`config.mk`:
```
export PLATFORM = asap7
export DESIGN_NAME = n_s_acq_arbiter
export DESIGN_NICKNAME = d
export VERILOG_FILES = /design/src/rtl/n_s_acq_arbiter.sv
export SDC_FILE = /design/constraint.sdc
export NUM_CORES = 1
export LEC_CHECK = 0
export BUFFER_PORTS_ARGS = -buffer_cell BUFx2_ASAP7_75t_R
export CAP_MARGIN = 20
export CORE_MARGIN = 0.5
export CORE_UTILIZATION = 30
export CORNER = TC
export CTS_BUF_LIST = BUFx16f_ASAP7_75t_R
export DETAILED_ROUTE_END_ITERATION = 8
export HOLD_SLACK_MARGIN = 10.0
export PLACE_DENSITY = 0.46
export SLEW_MARGIN = 20
export SYNTH_ARGS = -nofsm -noshare
export SYNTH_HDL_FRONTEND = slang
export SYNTH_SLANG_ARGS = --single-unit
```
`constraint.sdc`:
```
# times in ps, capacitances in fF
create_clock -name clk -period 380 [get_ports clk]
set_clock_uncertainty 5 [all_clocks]
set_input_delay 76 -clock clk [delete_from_list [all_inputs] [get_ports clk]]
set_output_delay 76 -clock clk [all_outputs]
set_load 0.5 [all_outputs]
```
`src/rtl/n_s_acq_arbiter.sv`:
```
// Noise/signal acquisition path arbiter: owns the shared ADC path-select line and
// serialises grants with a settle gap after every path switch and a drain gap after every release.
module n_s_acq_arbiter #(
    parameter int SETTLE_CYC = 8,
    parameter int DRAIN_CYC  = 4,
    parameter int MAX_GNT    = 65535,
    parameter int CNT_W      = 16
) (
    input  logic clk,
    input  logic rst,
    input  logic n_req,
    input  logic n_done,
    input  logic s_req,
    input  logic s_done,
    output logic n_gnt,
    output logic s_gnt,
    output logic n_s_ctrl,
    output logic busy,
    output logic timeout_err
);

    localparam logic [1:0] ST_IDLE   = 2'd0;
    localparam logic [1:0] ST_SETTLE = 2'd1;
    localparam logic [1:0] ST_GRANT  = 2'd2;
    localparam logic [1:0] ST_DRAIN  = 2'd3;

    localparam logic [7:0]       SETTLE_LAST = 8'(SETTLE_CYC - 1);
    localparam logic [7:0]       DRAIN_LAST  = 8'(DRAIN_CYC - 1);
    localparam logic [7:0]       PHASE_MAX   = 8'hFF;
    localparam logic [CNT_W-1:0] WD_MAX      = CNT_W'(MAX_GNT);
    localparam logic [CNT_W-1:0] WD_ONE      = CNT_W'(1);

    logic [1:0]       state_q, state_d;
    logic [7:0]       phase_q, phase_d;
    logic [CNT_W-1:0] wd_q, wd_d;
    logic             last_n_q, last_n_d;
    logic             win_n_q, win_n_d;
    logic             n_gnt_q, n_gnt_d;
    logic             s_gnt_q, s_gnt_d;
    logic             ctrl_q, ctrl_d;
    logic             busy_q, busy_d;
    logic             to_q, to_d;

    logic win_n;
    logic own_done;
    logic own_req;
    logic wd_expired;

    // On a tie the side that was not served last wins; N counts as last served after reset.
    assign win_n      = n_req & ~(s_req & last_n_q);
    assign own_done   = n_gnt_q ? n_done : s_done;
    assign own_req    = n_gnt_q ? n_req : s_req;
    assign wd_expired = (wd_q == WD_MAX);

    always_comb begin
        state_d  = state_q;
        phase_d  = phase_q;
        wd_d     = wd_q;
        last_n_d = last_n_q;
        win_n_d  = win_n_q;
        n_gnt_d  = n_gnt_q;
        s_gnt_d  = s_gnt_q;
        ctrl_d   = ctrl_q;
        to_d     = 1'b0;

        case (state_q)
            ST_IDLE: begin
                if (n_req || s_req) begin
                    win_n_d = win_n;
                    if (win_n == ctrl_q) begin
                        state_d = ST_GRANT;
                        n_gnt_d = win_n;
                        s_gnt_d = ~win_n;
                        wd_d    = WD_ONE;
                    end else begin
                        state_d = ST_SETTLE;
                        ctrl_d  = win_n;
                        phase_d = '0;
                    end
                end
            end
            ST_SETTLE: begin
                // The winner was committed in IDLE; request changes here are ignored.
                if (phase_q == SETTLE_LAST) begin
                    state_d = ST_GRANT;
                    n_gnt_d = win_n_q;
                    s_gnt_d = ~win_n_q;
                    wd_d    = WD_ONE;
                end else if (phase_q != PHASE_MAX) begin
                    phase_d = phase_q + 8'd1;
                end
            end
            ST_GRANT: begin
                if (own_done || !own_req || wd_expired) begin
                    state_d  = ST_DRAIN;
                    phase_d  = '0;
                    last_n_d = n_gnt_q;
                    n_gnt_d  = 1'b0;
                    s_gnt_d  = 1'b0;
                    // Only a release caused purely by the watchdog is reported.
                    to_d     = wd_expired & own_req & ~own_done;
                end else if (!wd_expired) begin
                    wd_d = wd_q + WD_ONE;
                end
            end
            default: begin
                if (phase_q == DRAIN_LAST) begin
                    state_d = ST_IDLE;
                end else if (phase_q != PHASE_MAX) begin
                    phase_d = phase_q + 8'd1;
                end
            end
        endcase

        busy_d = (state_d != ST_IDLE);
    end

    always_ff @(posedge clk) begin
        if (rst) begin
            state_q  <= ST_IDLE;
            phase_q  <= '0;
            wd_q     <= '0;
            last_n_q <= 1'b1;
            win_n_q  <= 1'b0;
            n_gnt_q  <= 1'b0;
            s_gnt_q  <= 1'b0;
            ctrl_q   <= 1'b0;
            busy_q   <= 1'b0;
            to_q     <= 1'b0;
        end else begin
            state_q  <= state_d;
            phase_q  <= phase_d;
            wd_q     <= wd_d;
            last_n_q <= last_n_d;
            win_n_q  <= win_n_d;
            n_gnt_q  <= n_gnt_d;
            s_gnt_q  <= s_gnt_d;
            ctrl_q   <= ctrl_d;
            busy_q   <= busy_d;
            to_q     <= to_d;
        end
    end

    assign n_gnt       = n_gnt_q;
    assign s_gnt       = s_gnt_q;
    assign n_s_ctrl    = ctrl_q;
    assign busy        = busy_q;
    assign timeout_err = to_q;

endmodule
```
---- Word-level counts from Yosys, hierarchy flattened ----
Index checks and enable logic that the tools add are counted.
operators by class
  equal/unequal tests ..................... 16
  magnitude comparators ................... 0
  reductions and logical operators ........ 14
  multipliers ............................. 0
  add/sub/neg operators ................... 2
  divide/modulo/power cells ............... 0
  mux-type cells .......................... 30
  bitwise gates (word level) .............. 11
  shift-type cells ........................ 0
operators by type and width
  kind                                                    number
  2-to-1 mux 16 bit                                       5
  2-to-1 mux 8 bit                                        6
  one-hot mux 16 bit (3 select lines)                     1
  one-hot mux 8 bit (3 select lines)                      1
  adder 16 x 1 -> 16 bit (second input constant)          1
  equality test 16 bit (second input constant)            1
  inequality test 2 bit (second input constant)           8
  2-to-1 mux 2 bit                                        5
  AND reduction 5 bit                                     2
  2-to-1 mux 1 bit                                        9
  adder 8 x 1 -> 8 bit (second input constant)            1
  equality test 8 x 2 -> 1 bit (second input constant)    1
  equality test 8 x 3 -> 1 bit (second input constant)    1
  inequality test 8 bit (second input constant)           1
  inverter 1 bit                                          7
  one-hot mux 1 bit (3 select lines)                      2
  one-hot mux 2 bit (3 select lines)                      1
  AND reduction 6 bit                                     1
  bitwise AND 1 bit                                       4
  inequality test 4 x 1 -> 1 bit (second input constant)  1
  AND reduction 2 bit                                     2
  logical OR 1 bit                                        3
  AND reduction 3 bit                                     1
  nonzero test 3 bit                                      1
  7 further kinds                                         7
storage, ports and cells
  output and inout port bits .............. 5
  bits in registers ....................... 33
  word-level logic and storage cells ...... 83
  bits in read-only memories .............. 0
  bits of input ports ..................... 6
  bits in writable memories ............... 0
  bits in latches ......................... 0
  memories kept ........................... 0

---- Depth between registers and ports, before layout ----
Gate-level depths: netlist (run 1).
  depth in word-level cells ............... 8
  mapped depth ............................ 8
  mapped depth without buffers ............ 6

---- Worst setup path before layout (run 1) ----
OpenSTA, ideal clock, no wires.
  path kind ............................... flip-flop to flip-flop
  from .................................... reg wd_q[5]
  to ...................................... reg phase_q[2]
  arrival time ............................ 311.7 ps
  cell stages (with the launch flop) ...... 8
  buffers on the path ..................... 1
  required time ........................... 353.3 ps
  setup time .............................. 21.7 ps
  setup slack ............................. 41.6 ps
  period minus slack after synthesis ...... 338.4 ps
  path through ............................ DFFHQNx1 -> OR5x1 -> OR4x1 -> BUFx6f -> AO33x2 -> OR5x1 -> AO21x1 -> AOI21x1
between the ends
  longest elaborated chain between the ends .. 4
RTL lines
  item                             RTL line  source
  start, declared                  35        logic [CNT_W-1:0] wd_q, wd_d;
  start signal, assigned           133       wd_q <= wd_d;
  equality test 16 bit             53        assign wd_expired = (wd_q == WD_MAX);
  logical OR 1 bit                 94        if (own_done || !own_req || wd_expired) begin
  inequality test 2 bit (no line)  -
  AND reduction 5 bit (no line)    -
  end signal, assigned             132       phase_q <= phase_d;
  end, declared                    34        logic [7:0] phase_q, phase_d;
No other way between the ends.
A chain may end at the register's enable or synchronous reset.

---- Worst setup path after layout (run 1) ----
  from .................................... reg wd_q[6]
  to ...................................... reg s_gnt_q (netlist: s_gnt)
between the ends
  longest elaborated chain between the ends .. 4
RTL lines
  item                             RTL line  source
  equality test 16 bit             53
  logical OR 1 bit                 94
  inequality test 2 bit (no line)  -
  AND reduction 5 bit (no line)    -
  end signal, assigned             137       s_gnt_q <= s_gnt_d;
  end, declared                    39        logic s_gnt_q, s_gnt_d;
No other way between the ends.

==> flow_summary.yaml, run 1 <==
sta:
  tightest_slew_ps: 102.4
  slew_headroom_pct: 68.00
  period_needed_ps: 330.0
  maxSlewViolCount: 0
  setup_viol: 0
  period_share_pct: 86.83
  setup_tns_ps: 0
  max_freq_mhz: 3031
  rsz0062_at_grt: "no"
  hold_viol: 0
logic_synthesis:
  ys_seq_elements: 33
  synthesis.nets: 252
  avgSynthCellArea_um2: 0.1220
  synthesis.yosys.warnings: 1
  synth_top_area_share_pct: 32.07
  netlist_top_cells_area: "DFFHQNx1 (32%), AOI21x1 (6.2%), AO21x1 (5.8%)"
  seq_area_frac_synth_pct: 32.07
  yosysUniqueCellTypes: 31
  synth_top_area_cell: "DFFHQNx1"
  synth_cells: 246
  syn_area_um2: 30.01
pwr:
  p_per_area_mw_per_mm2: 10980
  total_leakage_power_uw: 0.03000
  ir_drop_mv: 2.846
floorplanning:
  die_w_um: 11
  die_area_um2: 121.0
  ios: 11
  start_util_pct: 31.07
  die_height_um: 11
  rows: 36
  coreArea_um2: 96.58
grt:
  overflow: 0
  gr-usage-m4_pct: 1.523
  grt_pass1_vias: 2032
  grtUsagem2_pct: 16.46
  grt_max_degree: 19
  grt_pass1_wl_um: 996
  track_usage_pct: 6.365
  grt_use_m3_pct: 11.66
  busiest_layer: "M2"
routing:
  post-route-drc-count: 0
  num_vias: 2245
  drtAntennaViolNets: 0
  viasPerCell: 6.701
  drt_iter0_drc: 48
  wl_per_cell_um: 1.785
  drt-total-wl_um: 598
  first_pass_iters: 2
setup_path:
  required_ps: 401
  crit_path_end_kind: "flop"
  worstPathMaxFanout: 6
  max_stage_delay_ps: 63
  r2r-start: "wd_q[6]$_SDFFE_PP0P_"
  startpoint: "wd_q[6]$_SDFFE_PP0P_"
  path_cells: "OR5x1, OR4x1, BUFx3, AND3x1, AO21x1, NAND2x1, OA211x2"
  worstSetupStartpointType: "flop"
  slowest_stage: "OR5x1"
  worstSetupPathType: "reg -> reg"
  cp_data_arrival_time_ps: 351
run_status:
  status: "finished, final reports clean"
clock_network:
  cts_tree: "built"
  cts-hold-fix-buffers: 0
  cts_max_level: 2
  clk_latency_ps: 40
  cts_buffers: 5
  cts_setup_buffers: 0
  clock-sinks: 33
  clock_path_buffers: 2
  clk_pin_slew_ps: 10
  cts_resized: 0
  root_buffer: "BUFx16f"
layout:
  area_delta_synth_final_pct: 15.35
  n_antenna_cell: 0
  multi_input_area_um2: 18.18
  layout-drive-gt1-share_pct: 26.24
  mostFrequentLayoutCells: "DFFHQNx1 (33), INVx1 (25), AO21x1 (20)"
  regArea_um2: 9.623
  layout_commonest_cell: "DFFHQNx1"
  fill_cells: 465
  finalInstanceArea_um2: 34.61
  final_cells: 335
  fin_nets: 270
placement:
  dp_cells: 329
  port_buffers: 10
  gp_congestion: 0.5039
  hpwlAfterDp_um: 429.1
  placed_area_um2: 32.95
run:
  maxCapViolations: 0
min_path:
  hold_path_startpoint: "win_n_q$_SDFFE_PP0P_"
  min_path_type: "reg -> reg"
[metal layers]
metal,up-vias,wire length (µm)
M1,918,-
M2,1234,273
M3,83,282
M4,10,32
M5,0,9
M6,0,0
M7,-,0
[cells in the mapped netlist, drive strengths merged]
cell type	count
DFFHQN	33
INV	25
AO21	20
NAND2	18
AOI21	16
OA21	16
OR3	15
OR4	15
BUF	13
NOR2	11
AND2	10
OAI21	10
AND3	6
AOI211	5
OA211	5
OR2	5
AO32	4
AND4	3
NAND3	3
AND5	2
AO22	2
OR5	2
AO221	1
AO33	1
AOI221	1
AOI22	1
NOR3	1
OA22	1
XOR2	1
[logic make-up (layout without fill, tap and decap cells)]
group,count (synthesis),after routing,share of synthesized area [%]
buffers and inverters,38,55,7.337
xor gates and xnor gates,1,1,0.5345
AOI/OAI and AO/OA,83,83,31.29
DFF,33,33,32.07
and+or+nand+nor,91,91,28.77
[sequential cells by signal (all words and copies together), names as in the netlist]
register / cells
busy: 1
last_n_q: 1
n_gnt: 1
n_s_ctrl: 1
phase_q: 8
s_gnt: 1
state_q: 2
timeout_err: 1
wd_q: 16
win_n_q: 1
[critical path: cells and delay by family (launching register included)]
family | cells | cell delay [ps]
DFF | 1 | 62
AOI/OAI and AO/OA | 2 | 65
buffers and inverters | 1 | 28
and+or+nand+nor | 4 | 155
[report_power, final]
part,switching (µW),internal (µW)
Clock,43.7,91.3
Sequential,13.1,121
Combinational,63.3,47.9
Total,120,260
[stage by stage]
stage | util, % | worst slack (ps) | power [µW] | hold slack, ps
global placement | 34.12 | 51.22 | 248.7 | 50.52
global route | 35.84 | 37.01 | 392.1 | 51.11
floorplan | - | 41.65 | 228.7 | 46.06
finish | 35.84 | 50.03 | 380.0 | 49.35
detailed placement | 34.12 | 44.62 | 247.6 | 50.12
CTS | 35.84 | 48.21 | 382.3 | 50.30
[worst paths after layout]
path                                        endpoint  slack (ps)  cells past startpoint
worst max register to register    s_gnt$_SDFFE_PP0P_          50                      7
worst min-delay path            win_n_q$_SDFFE_PP0P_          49                      1
worst max-delay path              s_gnt$_SDFFE_PP0P_          50                      7
worst min register to register  win_n_q$_SDFFE_PP0P_          49                      1
[final cells by class]
class / instances / share of cell area [%]
multi-input combinational: 175 / 52.53
inverter: 25 / 3.159
clock inverter: 1 / 0.1685
tap: 72 / 6.066
clock buffer: 5 / 4.634
sequential: 33 / 27.80
timing repair buffer: 24 / 5.644
No activity file was read; power rests on OpenSTA's default activity.
==> run 2, diff against run 1 <==
MAX_ROUTING_LAYER = M5   (was default)
PLACE_DENSITY = 0.48   (was 0.46)
clock period = 270 ps   (was 380 ps; I/O delays follow)
==> run 2 against run 1 <==
Against the previous run: the run now ends with negative setup slack unresolved; register-to-register slack got worse by 76 ps; maximum frequency up 11%; critical path type unchanged; hold slack gained 0.064 ps; critical endpoint is now phase_q[2]$_SDFFE_PP0P_; flip-flop and latch count unchanged; power is 56% higher; worst setup slack lost 76 ps; largest cell class unchanged; first-iteration DRC count shrank 42%; via count rose by 10%.
==> flow_summary.yaml, run 2 (synthesis results as in run 1) <==
grt:
  track_usage_pct: 8.957
  grt_pass1_vias: 2293
  grt_pass1_wl_um: 1074
  grt_max_degree: 13
  overflow: 0
setup_path:
  reg2reg_depth: 6
  cp_common_cell: "OR5x1"
  slowest_stage: "OR5x1"
  max_stage_delay_ps: 55
  cp_data_arrival_time_ps: 316
  rrSetupSlack_ps: -26
  path_buf_inv: 0
  path_depth: 6
  path_cells: "OR5x1, OR4x1, AO33x2, OR5x1, AO21x1, AOI21x1"
  required_ps: 290
  worstSetupStartpointType: "flop"
  r2r-end: "phase_q[2]$_SDFFE_PP0P_"
  crit_family: "simple AND/OR/NAND/NOR gates"
  worstPathMaxFanout: 5
  worstSetupPathType: "reg -> reg"
  r2r-start: "wd_q[3]$_SDFFE_PP0P_"
  crit_path_end_kind: "flop"
clock_network:
  clk_pin_slew_ps: 10
  clk_latency_ps: 40
  cts-hold-fix-buffers: 0
  clock-sinks: 33
  root_buffer: "BUFx16f"
  cts_max_level: 2
  clock_path_buffers: 2
  cts_buffers: 5
  cts_tree: "built"
pwr:
  p_seq_share_pct: 30.6
  swShare_pct: 30.85
  intPower_uw: 410.1
  ir_drop_mv: 4.194
  switchingPower_uw: 182.9
  total_power_uw: 593.0
  p_per_area_mw_per_mm2: 14610
  total_leakage_power_uw: 0.04100
  power_frac_clock_pct: 32.2
  p_comb_share_pct: 37.2
min_path:
  min_path_type: "reg -> reg"
  min_path_cells: 1
  holdPathEnd: "win_n_q$_SDFFE_PP0P_"
  hold_path_startpoint: "win_n_q$_SDFFE_PP0P_"
sta:
  slew_headroom_pct: 78.52
  max_freq_mhz: 3377
  timing.final.ws_setup_ps: -26.10
  tightest_slew_ps: 68.74
  rsz0062_at_grt: "yes"
  period_needed_ps: 296.1
  hold_viol: 0
  setup_viol: 27
  period_share_pct: 109.7
  maxSlewViolCount: 0
  setup_tns_ps: -381.2
floorplanning:
  die_w_um: 11
  rows: 36
  start_util_pct: 31.07
  coreArea_um2: 96.58
  ios: 11
  die_area_um2: 121.0
  die_height_um: 11
routing:
  wl_per_cell_um: 1.629
  drt_iter0_drc: 28
  num_vias: 2478
  post-route-drc-count: 0
  first_pass_iters: 4
  drtAntennaViolNets: 0
  drt-total-wl_um: 642
  viasPerCell: 6.289
layout:
  n_antenna_cell: 0
  fill_cells: 522
  multi_input_area_um2: 18.81
  layout_commonest_cell: "BUFx3"
  top_regs: "wd_q (16), phase_q (8), state_q (2)"
  fin_nets: 328
  area_delta_synth_final_pct: 35.28
  regMostFlops: "wd_q"
  post-route-util_pct: 42.03
  mostFrequentLayoutCells: "BUFx3 (68), DFFHQNx1 (33), INVx1 (26)"
  regArea_um2: 9.623
  largest_reg_flops: 16
  layout-drive-gt1-share_pct: 41.30
run_status:
  violations: "negative setup slack"
  status: "complete, but fails checks"
placement:
  gp_congestion: 0.5625
  hpwlAfterDp_um: 502.3
  port_buffers: 10
run:
  maxCapViolations: 0
## run 2: cell types whose count changed in the layout (fill, tap and decap cells not counted), sizes merged
cell  before  now
BUF       29   87
INV       26   27
## run 2: metrics by stage
| step | area, µm² | cells | setup WS [ps] | hold WS (ps) |
|---|---|---|---|---|
| 5_1_grt | 40.59 | 394 | -32.31 | 52.42 |
| 2_1_floorplan | 30.09 | 246 | -64.76 | 46.06 |
| 6_report | 40.59 | 394 | -26.10 | 49.41 |
| 3_5_place_dp | 37.81 | 381 | -34.37 | 49.17 |
| 4_1_cts | 40.59 | 394 | -25.41 | 49.38 |
| 3_3_place_gp | 37.81 | 381 | -31.92 | 48.26 |
## run 2: area by class of cell
class                      count  area share, %
timing repair buffer          82          17.89
sequential                    33          23.71
multi-input combinational    175          46.34
inverter                      25          2.694
clock inverter                 2         0.2514
tap                           72          5.172
clock buffer                   5          3.951
## run 2: repair_timing
item                                    CTS  global route
endpoints found under the setup margin   28            29
pin swaps                                19             6
resized for setup                         5             0
setup buffers                             6             0
## run 2: how the worst max path moves through the flow
stage,from,endpoint,slack [ps]
after detailed placement,wd_q[8]$_SDFFE_PP0P_,phase_q[2]$_SDFFE_PP0P_,-34
after global placement,wd_q[8]$_SDFFE_PP0P_,phase_q[2]$_SDFFE_PP0P_,-32
after floorplan,wd_q[3]$_SDFFE_PP0P_,phase_q[2]$_SDFFE_PP0P_,-65
after CTS,wd_q[3]$_SDFFE_PP0P_,phase_q[2]$_SDFFE_PP0P_,-25
after global routing,wd_q[3]$_SDFFE_PP0P_,phase_q[4]$_SDFFE_PP0P_,-32
final,wd_q[3]$_SDFFE_PP0P_,phase_q[2]$_SDFFE_PP0P_,-26
## run 2: layer usage
layer | track usage, % | wire length, µm | vias up | share of wire (%)
M7 | - | 0 | - | 0
M6 | - | 0 | 0 | 0
M5 | 1.576 | 9 | 0 | 1.4
M4 | 1.424 | 27 | 7 | 4.2
M3 | 12.72 | 297 | 71 | 46
M2 | 17.96 | 308 | 1366 | 48
M1 | - | - | 1034 | -
## run 2: power by group through the flow
stage	clock network (µW)	logic [µW]	registers, µW
after floorplan	0	141	183
after global placement	0	215	185
after detailed placement	0	214	185
after CTS	193	221	182
after global routing	197	231	183
final	191	220	182
